<file path="src/rtl/matmul_xcel_row_feeder_ws_li.sv">
// Row feeder for the weight-stationary PE array.
// It drives the left message input of PE column 0 for one systolic row with
// packed {data, is_weight} messages: NUM_PES weights, then the job's
// activations. All three inputs are latency-insensitive val/rdy streams.
// Every outgoing message passes through a 2-entry queue, so o_msg_send has no
// combinational path from any input.
// Optional build macro: MATMUL_XCEL_ROW_FEEDER_ZERO_PAD_EN. When it is defined,
// NUM_PES-1 zero activations follow each job to flush the row skew.
//
// state  | meaning
// -------+-------------------------------------------------------------
// IDLE   | waiting for a job config (cfg rdy high)
// LOAD_W | forwarding NUM_PES weights from i_wt_recv
// STREAM | forwarding num_acts activations from i_act_recv
// PAD    | injecting NUM_PES-1 zero activations (macro builds only)
// DRAIN  | no new messages; waiting for the output queue to empty
// DONE   | one-cycle o_done pulse, then back to IDLE
module matmul_xcel_row_feeder_ws_li #(
   parameter int BIT_WIDTH = 8,
   parameter int NUM_PES   = 4,
   parameter int MAX_ACTS  = 16,
   localparam int CW       = $clog2(MAX_ACTS + 1)
) (
   input  logic                 clk,
   input  logic                 reset,
   input  logic [CW:0]          i_cfg_recv,
   input  logic                 i_cfg_recv_val,
   output logic                 o_cfg_recv_rdy,
   input  logic [BIT_WIDTH-1:0] i_wt_recv,
   input  logic                 i_wt_recv_val,
   output logic                 o_wt_recv_rdy,
   input  logic [BIT_WIDTH-1:0] i_act_recv,
   input  logic                 i_act_recv_val,
   output logic                 o_act_recv_rdy,
   output logic [BIT_WIDTH:0]   o_msg_send,
   output logic                 o_msg_send_val,
   input  logic                 i_msg_send_rdy,
   output logic                 o_done
);

   localparam int MW = BIT_WIDTH + 1;
   localparam int WW = (NUM_PES > 1) ? $clog2(NUM_PES) : 1;
   localparam logic [WW-1:0] W_LAST  = WW'(NUM_PES - 1);
   localparam logic [CW-1:0] ACT_MAX = CW'(MAX_ACTS);

   typedef enum logic [2:0] {
      S_IDLE   = 3'd0,
      S_LOAD_W = 3'd1,
      S_STREAM = 3'd2,
      S_DRAIN  = 3'd3,
`ifdef MATMUL_XCEL_ROW_FEEDER_ZERO_PAD_EN
      S_PAD    = 3'd5,
`endif
      S_DONE   = 3'd4
   } state_t;

   // Where the FSM goes once the real activations are exhausted.
`ifdef MATMUL_XCEL_ROW_FEEDER_ZERO_PAD_EN
   localparam state_t S_POST = S_PAD;
   localparam logic [WW-1:0] P_LAST = WW'(NUM_PES - 2);
   logic [WW-1:0] pcnt;
`else
   localparam state_t S_POST = S_DRAIN;
`endif

   state_t state, state_nxt;

   logic [CW-1:0] cfg_num_raw, cfg_num;
   logic          cfg_load, cfg_fire;
   logic [CW-1:0] num_acts_r, acnt, act_last;
   logic [WW-1:0] wcnt;

   logic          enq_val, enq_fire;
   logic [MW-1:0] enq_msg;
   logic          q_rdy, q_deq;
   logic [MW-1:0] q_mem [2];
   logic          q_head, q_tail;
   logic [1:0]    q_cnt;

   // Oversized job lengths are clamped rather than rejected.
   assign cfg_num_raw = i_cfg_recv[CW:1];
   assign cfg_load    = i_cfg_recv[0];
   assign cfg_num     = (cfg_num_raw > ACT_MAX) ? ACT_MAX : cfg_num_raw;
   assign cfg_fire    = i_cfg_recv_val && o_cfg_recv_rdy;
   assign act_last    = num_acts_r - CW'(1);

   assign q_rdy          = (q_cnt != 2'd2);
   assign o_msg_send_val = (q_cnt != 2'd0);
   assign o_msg_send     = q_mem[q_head];
   assign q_deq          = o_msg_send_val && i_msg_send_rdy;
   assign enq_fire       = enq_val && q_rdy;

   // Queue storage; contents are don't-care while the entry is empty.
   always_ff @(posedge clk) begin
      if (enq_fire) q_mem[q_tail] <= enq_msg;
   end

   // Queue pointers and occupancy; reset discards anything buffered.
   always_ff @(posedge clk) begin
      if (reset) begin
         q_head <= 1'b0;
         q_tail <= 1'b0;
         q_cnt  <= 2'd0;
      end else begin
         if (enq_fire) q_tail <= ~q_tail;
         if (q_deq)    q_head <= ~q_head;
         case ({enq_fire, q_deq})
            2'b10:   q_cnt <= q_cnt + 2'd1;
            2'b01:   q_cnt <= q_cnt - 2'd1;
            default: q_cnt <= q_cnt;
         endcase
      end
   end

   // State register.
   always_ff @(posedge clk) begin
      if (reset) state <= S_IDLE;
      else       state <= state_nxt;
   end

   // Next-state logic.
   always_comb begin
      state_nxt = state;
      case (state)
         S_IDLE: begin
            if (cfg_fire) begin
               if (cfg_load)              state_nxt = S_LOAD_W;
               else if (cfg_num != '0)    state_nxt = S_STREAM;
               else                       state_nxt = S_POST;
            end
         end
         S_LOAD_W: begin
            if (enq_fire && wcnt == W_LAST)
               state_nxt = (num_acts_r != '0) ? S_STREAM : S_POST;
         end
         S_STREAM: begin
            if (enq_fire && acnt == act_last) state_nxt = S_POST;
         end
`ifdef MATMUL_XCEL_ROW_FEEDER_ZERO_PAD_EN
         S_PAD: begin
            if (enq_fire && pcnt == P_LAST) state_nxt = S_DRAIN;
         end
`endif
         // Leave as soon as the last queued message is leaving, so o_done
         // lands the cycle right after the final send.
         S_DRAIN: begin
            if (q_cnt == 2'd0 || (q_cnt == 2'd1 && q_deq)) state_nxt = S_DONE;
         end
         S_DONE:  state_nxt = S_IDLE;
         default: state_nxt = S_IDLE;
      endcase
   end

   // Output and enqueue-source decode; input rdys depend only on state and queue space.
   always_comb begin
      o_cfg_recv_rdy = 1'b0;
      o_wt_recv_rdy  = 1'b0;
      o_act_recv_rdy = 1'b0;
      o_done         = 1'b0;
      enq_val        = 1'b0;
      enq_msg        = '0;
      case (state)
         S_IDLE:   o_cfg_recv_rdy = 1'b1;
         S_LOAD_W: begin
            o_wt_recv_rdy = q_rdy;
            enq_val       = i_wt_recv_val;
            enq_msg       = {i_wt_recv, 1'b1};
         end
         S_STREAM: begin
            o_act_recv_rdy = q_rdy;
            enq_val        = i_act_recv_val;
            enq_msg        = {i_act_recv, 1'b0};
         end
`ifdef MATMUL_XCEL_ROW_FEEDER_ZERO_PAD_EN
         S_PAD: begin
            enq_val = 1'b1;
            enq_msg = '0;
         end
`endif
         S_DONE:   o_done = 1'b1;
         default:  ;
      endcase
   end

   // Job length latch and per-phase message counters.
   always_ff @(posedge clk) begin
      if (reset) begin
         num_acts_r <= '0;
         wcnt       <= '0;
         acnt       <= '0;
`ifdef MATMUL_XCEL_ROW_FEEDER_ZERO_PAD_EN
         pcnt       <= '0;
`endif
      end else begin
         if (cfg_fire) num_acts_r <= cfg_num;
         if (state == S_LOAD_W && enq_fire)
            wcnt <= (wcnt == W_LAST) ? '0 : wcnt + WW'(1);
         if (state == S_STREAM && enq_fire)
            acnt <= (acnt == act_last) ? '0 : acnt + CW'(1);
`ifdef MATMUL_XCEL_ROW_FEEDER_ZERO_PAD_EN
         if (state == S_PAD && enq_fire)
            pcnt <= (pcnt == P_LAST) ? '0 : pcnt + WW'(1);
`endif
      end
   end

endmodule

</file>
<file path="config.mk">
export PLATFORM = asap7
export DESIGN_NAME = matmul_xcel_row_feeder_ws_li
export DESIGN_NICKNAME = d
export VERILOG_FILES = /design/src/rtl/matmul_xcel_row_feeder_ws_li.sv
export SDC_FILE = /design/constraint.sdc
export NUM_CORES = 1
export LEC_CHECK = 0
export ABC_AREA = 1
export BUFFER_PORTS_ARGS = -buffer_cell BUFx2_ASAP7_75t_R
export CAP_MARGIN = 15
export CORE_ASPECT_RATIO = 0.8
export CORE_MARGIN = 1
export CORE_UTILIZATION = 55
export CORNER = TC
export CTS_CLUSTER_DIAMETER = 15
export DETAILED_ROUTE_END_ITERATION = 10
export GPL_ROUTABILITY_DRIVEN = 0
export PLACE_DENSITY = 0.79
export SETUP_SLACK_MARGIN = 15.0
export SLEW_MARGIN = 40
export SYNTH_ARGS = -nofsm -noshare
export SYNTH_HDL_FRONTEND = slang
export SYNTH_SLANG_ARGS = --single-unit
</file>
<file path="constraint.sdc">
# times in ps, capacitances in fF
create_clock -name clk -period 770 [get_ports clk]
set_input_delay 115.5 -clock clk [delete_from_list [all_inputs] [get_ports clk]]
set_output_delay 115.5 -clock clk [all_outputs]
set_load 1 [all_outputs]
</file>
<file path="asap7_excerpts/config.mk">
# From asap7/config.mk (excerpt)
# A value set with ?= is a default, which the design's own settings replace.
export DONT_USE_CELLS          = *x1p*_ASAP7* *xp*_ASAP7*
export DONT_USE_CELLS          += SDF* ICG*
export IO_PLACER_H             ?= M4
export IO_PLACER_V             ?= M5
export MIN_ROUTING_LAYER       ?= M2
export MIN_CLK_ROUTING_LAYER   ?= M4
export MAX_ROUTING_LAYER       ?= M7
</file>
<file path="asap7_excerpts/tech.lef">
# From asap7/lef/asap7_tech_1x_201209.lef (excerpt)
LAYER M1
  TYPE ROUTING ;
  DIRECTION VERTICAL ;
  PITCH 0.036 ;
  WIDTH 0.018 ;
END M1
LAYER M2
  TYPE ROUTING ;
  DIRECTION HORIZONTAL ;
  WIDTH 0.018 ;
  PITCH 0.045 0.036 ;
END M2
LAYER M3
  TYPE ROUTING ;
  DIRECTION VERTICAL ;
  PITCH 0.036 ;
  WIDTH 0.018 ;
END M3
LAYER M4
  TYPE ROUTING ;
  DIRECTION HORIZONTAL ;
  PITCH 0.048 ;
  WIDTH 0.024 ;
END M4
LAYER M5
  TYPE ROUTING ;
  DIRECTION VERTICAL ;
  PITCH 0.048 ;
  WIDTH 0.024 ;
END M5
LAYER M6
  TYPE ROUTING ;
  DIRECTION HORIZONTAL ;
  PITCH 0.064 ;
  WIDTH 0.032 ;
END M6
LAYER M7
  TYPE ROUTING ;
  DIRECTION VERTICAL ;
  PITCH 0.064 ;
  WIDTH 0.032 ;
  TYPE ROUTING ;
  DIRECTION VERTICAL ;
END M7
# From asap7/lef/asap7sc7p5t_28_R_1x_220121a.lef (excerpt)
SITE asap7sc7p5t
  CLASS CORE ;
  SIZE 0.054 BY 0.270 ;
END asap7sc7p5t
</file>
<file path="asap7_excerpts/setRC.tcl">
# From asap7/setRC.tcl (excerpt)
# kohm/um and fF/um, for estimates until the routed wires are extracted.
set_layer_rc -layer M2 -resistance 4.62311E-02 -capacitance 1.84542E-01
set_layer_rc -layer M3 -resistance 3.63251E-02 -capacitance 1.53955E-01
set_layer_rc -layer M4 -resistance 2.03083E-02 -capacitance 1.89434E-01
set_layer_rc -layer M5 -resistance 1.93005E-02 -capacitance 1.71593E-01
set_layer_rc -layer M6 -resistance 1.18619E-02 -capacitance 1.76146E-01
set_layer_rc -layer M7 -resistance 1.25311E-02 -capacitance 1.47030E-01
set_wire_rc -signal -resistance 3.23151E-02 -capacitance 1.73323E-01
set_wire_rc -clock -resistance 5.13971E-02 -capacitance 1.44549E-01
</file>
<file path="asap7_excerpts/cells.lib">
/* Parts of the Liberty data used for synthesis and timing (excerpt, values as in the source).
   Cells: for some kinds of gate, the type with the most instances after synthesis. It also covers
   part of the worst setup path after synthesis. Some of that path's arcs have their delay table,
   with only the index points near the path's slews and loads. Where several tables fit an arc's
   edges, the slowest sets its delay; tables that set no delay on this path are left out. Further
   tables are examples, with their first few index points only. All files have the units and
   conditions of the first. Everything else is left out. */
/* asap7/lib/NLDM/asap7sc7p5t_AO_RVT_TT_nldm_211120.lib.gz */
library (asap7sc7p5t_AO_RVT_TT_nldm_211120) {
  delay_model : table_lookup;
  capacitive_load_unit (1,ff);
  leakage_power_unit : "1pW";
  time_unit : "1ps";
  voltage_unit : "1V";
  nom_temperature : 25;
  nom_voltage : 0.7;
  operating_conditions (PVT_0P7V_25C) {
    process : 1;
    temperature : 25;
    voltage : 0.7;
  }
  lu_table_template (delay_template_7x7_x1) {
    variable_1 : input_net_transition;
    variable_2 : total_output_net_capacitance;
  }
  cell (AO21x2_ASAP7_75t_R) {
    area : 0.10206;
    pin (Y) {
      direction : output;
      function : "(A1 * A2) + (B)";
      max_capacitance : 92.16;
      timing () {
        related_pin : "B";
        timing_sense : positive_unate;
        timing_type : combinational;
        when : "(!A1 * A2)";
        cell_rise (delay_template_7x7_x1) {
          index_1 ("5, 10, 20, 40");
          index_2 ("1.44, 2.88, 5.76");
          values ( \
            "15.6328, 18.9114, 24.8906", \
            "17.4474, 20.7418, 26.7015", \
            "20.6927, 23.9607, 29.9539", \
            "25.7721, 29.0122, 35.1681" \
          );
        }
      }
    }
    pin (A1) {
      direction : input;
      capacitance : 0.556339;
    }
    pin (A2) {
      direction : input;
      capacitance : 0.5718;
    }
    pin (B) {
      direction : input;
      capacitance : 0.572446;
    }
  }
}
/* asap7/lib/NLDM/asap7sc7p5t_INVBUF_RVT_TT_nldm_220122.lib.gz */
library (asap7sc7p5t_INVBUF_RVT_TT_nldm_211120) {
  lu_table_template (delay_template_7x7_x1) {
    variable_1 : input_net_transition;
    variable_2 : total_output_net_capacitance;
  }
  cell (BUFx6f_ASAP7_75t_R) {
    area : 0.1458;
    pin (Y) {
      direction : output;
      function : "A";
      max_capacitance : 184.32;
      timing () {
        related_pin : "A";
        timing_sense : positive_unate;
        timing_type : combinational;
        cell_fall (delay_template_7x7_x1) {
          index_1 ("20, 40");
          index_2 ("2.88, 5.76, 11.52");
          values ( \
            "21.2604, 23.4789, 27.2467", \
            "27.2737, 29.6023, 33.501" \
          );
        }
      }
    }
    pin (A) {
      direction : input;
      capacitance : 1.20287;
    }
  }
  cell (INVx1_ASAP7_75t_R) {
    area : 0.04374;
    leakage_power () {
      value : 51.1588;
    }
    pin (Y) {
      direction : output;
      function : "!A";
      max_capacitance : 46.08;
      timing () {
        related_pin : "A";
        timing_sense : negative_unate;
        timing_type : combinational;
        cell_rise (delay_template_7x7_x1) {
          index_1 ("5, 10, 20");
          index_2 ("1.44, 2.88, 5.76");
          values ( \
            "9.84125, 15.5755, 26.9756", \
            "11.6159, 17.3129, 28.738", \
            "15.2686, 21.1646, 32.4575" \
          );
        }
      }
    }
    pin (A) {
      direction : input;
      capacitance : 0.619928;
    }
  }
  cell (INVx2_ASAP7_75t_R) {
    area : 0.05832;
    pin (Y) {
      direction : output;
      function : "!A";
      max_capacitance : 92.16;
      timing () {
        related_pin : "A";
        timing_sense : negative_unate;
        timing_type : combinational;
        cell_fall (delay_template_7x7_x1) {
          index_1 ("40, 80, 160");
          index_2 ("1.44, 2.88");
          values ( \
            "12.5998, 17.2747", \
            "16.4394, 22.9061", \
            "21.1929, 30.1373" \
          );
        }
      }
    }
    pin (A) {
      direction : input;
      capacitance : 1.19281;
    }
  }
}
/* asap7/lib/NLDM/asap7sc7p5t_SEQ_RVT_TT_nldm_220123.lib */
library (asap7sc7p5t_SEQ_RVT_TT_nldm_220123) {
  power_lut_template (passive_power_template_7x1) {
    variable_1 : input_transition_time;
  }
  cell (DFFHQNx1_ASAP7_75t_R) {
    area : 0.2916;
    leakage_power () {
      value : 229.737;
    }
    pin (QN) {
      direction : output;
      function : "IQN";
      max_capacitance : 46.08;
    }
    pin (CLK) {
      direction : input;
      capacitance : 0.474736;
      internal_power () {
        when : "(!D * !QN)";
        fall_power (passive_power_template_7x1) {
          index_1 ("5, 10");
          values ( \
            "0.573837, 0.570405" \
          );
        }
      }
    }
    pin (D) {
      direction : input;
      capacitance : 0.558822;
    }
    ff (IQN,IQNN) {
      clocked_on : "CLK";
      next_state : "!D";
    }
  }
}
/* asap7/lib/NLDM/asap7sc7p5t_SIMPLE_RVT_TT_nldm_211120.lib.gz */
library (asap7sc7p5t_SIMPLE_RVT_TT_nldm_211120) {
  lu_table_template (delay_template_7x7_x1) {
    variable_1 : input_net_transition;
    variable_2 : total_output_net_capacitance;
  }
  power_lut_template (power_template_7x7_x1) {
    variable_1 : input_transition_time;
    variable_2 : total_output_net_capacitance;
  }
  cell (AND2x4_ASAP7_75t_R) {
    area : 0.1458;
    pin (Y) {
      direction : output;
      function : "(A * B)";
      max_capacitance : 184.32;
      timing () {
        related_pin : "B";
        timing_sense : positive_unate;
        timing_type : combinational;
        cell_fall (delay_template_7x7_x1) {
          index_1 ("5, 10, 20");
          index_2 ("5.76, 11.52, 23.04");
          values ( \
            "21.3482, 26.6195, 36.3017", \
            "23.0185, 28.2811, 37.9827", \
            "26.6441, 31.7598, 41.4438" \
          );
        }
      }
    }
    pin (A) {
      direction : input;
      capacitance : 1.02282;
    }
    pin (B) {
      direction : input;
      capacitance : 0.986417;
    }
  }
  cell (NOR2x1_ASAP7_75t_R) {
    area : 0.08748;
    leakage_power () {
      value : 82.0628;
    }
    pin (Y) {
      direction : output;
      function : "(!A * !B)";
      max_capacitance : 46.08;
      timing () {
        related_pin : "B";
        timing_sense : negative_unate;
        timing_type : combinational;
        cell_rise (delay_template_7x7_x1) {
          index_1 ("10, 20");
          index_2 ("0.72, 1.44, 2.88");
          values ( \
            "9.71345, 12.7294, 18.3724", \
            "12.2779, 15.8252, 21.623" \
          );
        }
      }
      internal_power () {
        related_pin : "B";
        rise_power (power_template_7x7_x1) {
          index_1 ("5, 10, 20");
          index_2 ("0.72, 1.44, 2.88");
          values ( \
            "0.228081, 0.232551, 0.235763", \
            "0.22085, 0.227728, 0.229636", \
            "0.215885, 0.21955, 0.223622" \
          );
        }
      }
    }
    pin (A) {
      direction : input;
      capacitance : 1.00136;
    }
    pin (B) {
      direction : input;
      capacitance : 1.01718;
    }
  }
  cell (NOR3x2_ASAP7_75t_R) {
    area : 0.2916;
    pin (Y) {
      direction : output;
      function : "(!A * !B * !C)";
      max_capacitance : 92.16;
      timing () {
        related_pin : "B";
        timing_sense : negative_unate;
        timing_type : combinational;
        cell_fall (delay_template_7x7_x1) {
          index_1 ("20, 40, 80");
          index_2 ("2.88, 5.76");
          values ( \
            "18.2347, 23.1559", \
            "24.1255, 30.0652", \
            "32.4881, 40.3157" \
          );
        }
      }
    }
    pin (A) {
      direction : input;
      capacitance : 2.66285;
    }
    pin (B) {
      direction : input;
      capacitance : 2.60414;
    }
    pin (C) {
      direction : input;
      capacitance : 2.40228;
    }
  }
}
</file>
; Cells and area after synthesis, for the excerpt's cell types
[synth_cells_by_type]
columns = lib_cell, count, total_area_um2
row1 = NOR2x1, 48, 4.199
row2 = DFFHQNx1, 38, 11.081
row3 = INVx1, 31, 1.356
row4 = AO21x2, 10, 1.021
row5 = BUFx6f, 5, 0.729
row6 = INVx2, 3, 0.175
row7 = NOR3x2, 2, 0.583
row8 = AND2x4, 1, 0.146
row9 = other types (24), 135, 15.717
row10 = total, 273, 35.007

; Cell delays on the worst setup path before layout
; No wires, ideal clock.
[synth_launch]
path_type = input port to flip-flop
input_arrival_ps = 115.5
[synth_path_arcs]
columns = lib_cell, arc, edges, input_transition_ps, fanout, load_cap_fF, cell_delay_ps, out_arrival_ps
row1 = INVx1, A->Y, fall->rise, 0.0, 1, 2.50, 12.3, 127.8
row2 = NOR3x2, B->Y, rise->fall, 23.9, 3, 3.60, 20.7, 148.5
row3 = NOR2x2, A->Y, fall->rise, 29.0, 7, 7.58, 28.2, 176.7
row4 = INVx2, A->Y, rise->fall, 40.2, 1, 0.99, 11.1, 187.8
row5 = AND2x4, B->Y, fall->fall, 12.0, 9, 9.32, 27.0, 214.8
row6 = BUFx6f, A->Y, fall->fall, 20.8, 10, 5.97, 23.8, 238.6
row7 = NOR2x1, B->Y, fall->rise, 11.6, 1, 0.57, 9.5, 248.1
row8 = AO21x2, B->Y, rise->rise, 12.2, 1, 0.56, 16.2, 264.3
[synth_capture]
t_arrival_ps = 264.3
required_ps = 752.9
setup_slack_ps = 488.7

==> flow_summary.ini <==
[cts]
path_clk_slew_ps = 38
htree_num_levels = 2
cts_buffer_depth = 2
cts_made_buffers = 5
hold_bufs_inserted_after_cts = 0
clock-sinks = 38
tritoncts = built
cts.root.buffer_cell = BUFx2_ASAP7_75t_R
insertion_delay_ps = 54
post_cts_resized = 0
cts_post_setup_buffers_inserted = 0

[route]
drt-pass1-iter-count = 3
route.m4.wl_um = 39
dr.first_iter.drc_count = 62
remaining_drc_errors = 0
wl_m2_um = 246
drt-vias-per-instance = 6.14
routed_wirelength_um = 541
detailroute.wirelength.m3_um = 229
wl_per_cell_um = 1.49
num_vias = 2222
postRouteAntennaNets = 0

[critical_path]
worst-path-buf-inv = 1
crit_required_ps = 655
crit_slowest_cell = DFFHQNx1_ASAP7_75t_R
worst_ep_arrival_time_ps = 255
crit_path_end_kind = output port
critPathLaunchType = flop
crit_path_max_incr_delay_ps = 124
critical_path_class = flop to output port
critical_path_peak_fanout = 18
cell_family_with_most_cp_delay = flip-flops
crit_chain = NOR2x1 -> AO21x1 -> BUFx2

[sta]
timing_worst_slew_pin_value_ps = 160
setup-tns-final_ps = 0
final-max-slew-violation-count = 0
layout_min_cycle_time_ps = 371
final.period_utilization_pct = 48.2
final-setup-viol-count = 0
timing.max_slew.rel_slack_pct = 49.9
fin_worst_skew_ps = 5.19
rsz0062_at_grt = no
max_clock_freq_mhz = 2700
final_hold_viol_count = 0

[synth]
seq_area_frac_synth_pct = 31.7
synthesis.instances = 273
async_reset_ff_share_pct = 0
yosys.cell_count.top_type = NOR2x1_ASAP7_75t_R
yosys_warnings = 1
synth_nets = 301
synth_top_cells_by_area = DFFHQNx1_ASAP7_75t_R, NOR2x1_ASAP7_75t_R, AO21x1_ASAP7_75t_R
synth.distinct_cells = 32
ys_seq_elements = 38
netlist_area_sq_um = 35.0
leading_register_cell_type_out_of_synthesis = DFFHQNx1_ASAP7_75t_R
synth_area_per_cell_sq_um = 0.128
synth_top_cell_by_area = DFFHQNx1_ASAP7_75t_R
netlist.area_leader.share_pct = 31.7
synth_common_cells = NOR2x1_ASAP7_75t_R, DFFHQNx1_ASAP7_75t_R, INVx1_ASAP7_75t_R

[placed_design]
place_hpwl_um = 428
post-place-cells = 354
numPortBuffers = 41

[power]
power_leakage_nw = 32.7
vdd_ir_drop_max_uv = 1880
cellPowerDensity_nw_per_um2 = 7190

[global_route]
grt_max_degree = 20
grt_overflow_total = 0
first_pass_grt_wire_length_um = 902
globalRouteTotalUtil_pct = 6.90
grt_pass1_vias = 2106

[floorplanning]
width_of_the_die_um = 10.9
boundary_pin_count = 42
row_count = 26
initial_utilization_pct = 56.3
placeableCoreArea_sq_um = 62.2
die_h_um = 9.14
die-area_sq_um = 99.7

[layout]
antenna_cells_inserted = 0
area_growth_syn_to_layout_pct = 11.9
layout.cells.non_filler = 362
drive_above_1_share_pct = 32.6
filler_cell_count = 337
final_nets = 337

[flow_run]
maxCapViolations = 0

[run_status]
outcome = finished, final reports clean

[min_path]
hp-class = flop to flop
==> power breakdown <==
group | internal (mW) | switching, mW | leakage, nW
Combinational | 0.0591 | 0.0637 | 22.7
Sequential | 0.0895 | 0.0218 | 8.48
Clock | 0.0272 | 0.0202 | 1.50
Total | 0.176 | 0.106 | 32.7
==> cells in the final DEF (no fill, tap or decap), types with 2 or more instances in the layout <==
master | netlist | routed
AO22x1_ASAP7_75t_R | 12 | 12
OR4x1_ASAP7_75t_R | 3 | 3
AO21x1_ASAP7_75t_R | 22 | 22
NAND2x1_ASAP7_75t_R | 19 | 19
AND3x1_ASAP7_75t_R | 5 | 5
NAND3x2_ASAP7_75t_R | 3 | 3
BUFx2_ASAP7_75t_R | 4 | 46
INVx2_ASAP7_75t_R | 3 | 3
NOR3x2_ASAP7_75t_R | 2 | 2
NAND3x1_ASAP7_75t_R | 5 | 5
OR3x1_ASAP7_75t_R | 3 | 3
AOI211x1_ASAP7_75t_R | 2 | 2
OAI21x1_ASAP7_75t_R | 9 | 9
AND2x2_ASAP7_75t_R | 9 | 9
XNOR2x1_ASAP7_75t_R | 2 | 2
NOR2x2_ASAP7_75t_R | 10 | 10
DFFHQNx1_ASAP7_75t_R | 38 | 38
AO21x2_ASAP7_75t_R | 10 | 10
INVx1_ASAP7_75t_R | 31 | 31
NAND2x2_ASAP7_75t_R | 2 | 2
AOI21x1_ASAP7_75t_R | 10 | 10
XOR2x2_ASAP7_75t_R | 7 | 7
NOR2x1_ASAP7_75t_R | 48 | 48
==> state kept, by name (all words and copies together) (netlist names), named ones only <==
register    count
q_cnt           2
q_mem          18
state           3
acnt            5
num_acts_r      5
q_tail          1
q_head          1
wcnt            2
==> worst reg2reg max path, stage by stage, from the launching register on <==
cell                  delay, ps
DFFHQNx1_ASAP7_75t_R        106
NAND2x2_ASAP7_75t_R          42
NOR2x2_ASAP7_75t_R           32
NAND3x1_ASAP7_75t_R          46
OR4x1_ASAP7_75t_R            31
NOR2x1_ASAP7_75t_R           14
XOR2x2_ASAP7_75t_R           32
NOR2x2_ASAP7_75t_R           11
==> stage by stage <==
stage	total power [mW]	worst slack, ps	area, sq um	utilization (%)	hold slack, ps
after floorplan	0.222	489	35.0	-	52.3
after global placement	0.236	453	38.1	61.2	53.5
after detailed placement	0.237	448	38.1	61.2	54.6
after CTS	0.283	398	39.2	63.0	53.2
after global routing	0.291	383	39.2	63.0	54.0
final	0.282	399	39.2	63.0	52.4
==> layout make-up <==
| class | count | area, sq um | share of cell area [%] |
|---|---|---|---|
| Multi-Input combinational cell | 187 | 20.7 | 53.0 |
| Inverter | 36 | 1.72 | 4.39 |
| Sequential cell | 38 | 11.1 | 28.3 |
| Clock buffer | 8 | 1.12 | 2.87 |
| Timing Repair Buffer | 41 | 2.99 | 7.63 |
| Tap cell | 52 | 1.52 | 3.87 |
==> cells by family (layout without fill, tap and decap cells) <==
family,after synthesis,count (layout),synth area share (%)
and+or+nand+nor,110,110,33.7
buffers and inverters,48,85,9.08
xor gates and xnor gates,10,10,4.66
AOI/OAI and AO/OA,67,67,20.9
DFF,38,38,31.7
==> per-layer routing <==
layer  up-vias  global-route usage, %  share of wire, %
M7           -                      0                 0
M6           0                      0                 0
M5           0                   2.66               4.8
M4          31                   2.59               7.2
M3          94                   11.7                42
M2        1158                   17.0                45
M1         939                      -                 -
==> final timing paths <==
check	endpoint	slack, ps	cells past startpoint	from
setup / recovery	o_msg_send[8]	399	3	flop
hold / removal	wcnt[1]$_SDFFE_PP0P_	52	1	wcnt[1]$_SDFFE_PP0P_
setup reg to reg	acnt[4]$_SDFFE_PP0P_	442	7	state[0]$_SDFFE_PP0P_
hold reg to reg	wcnt[1]$_SDFFE_PP0P_	52	1	wcnt[1]$_SDFFE_PP0P_
(Power assumes the default switching activity.)
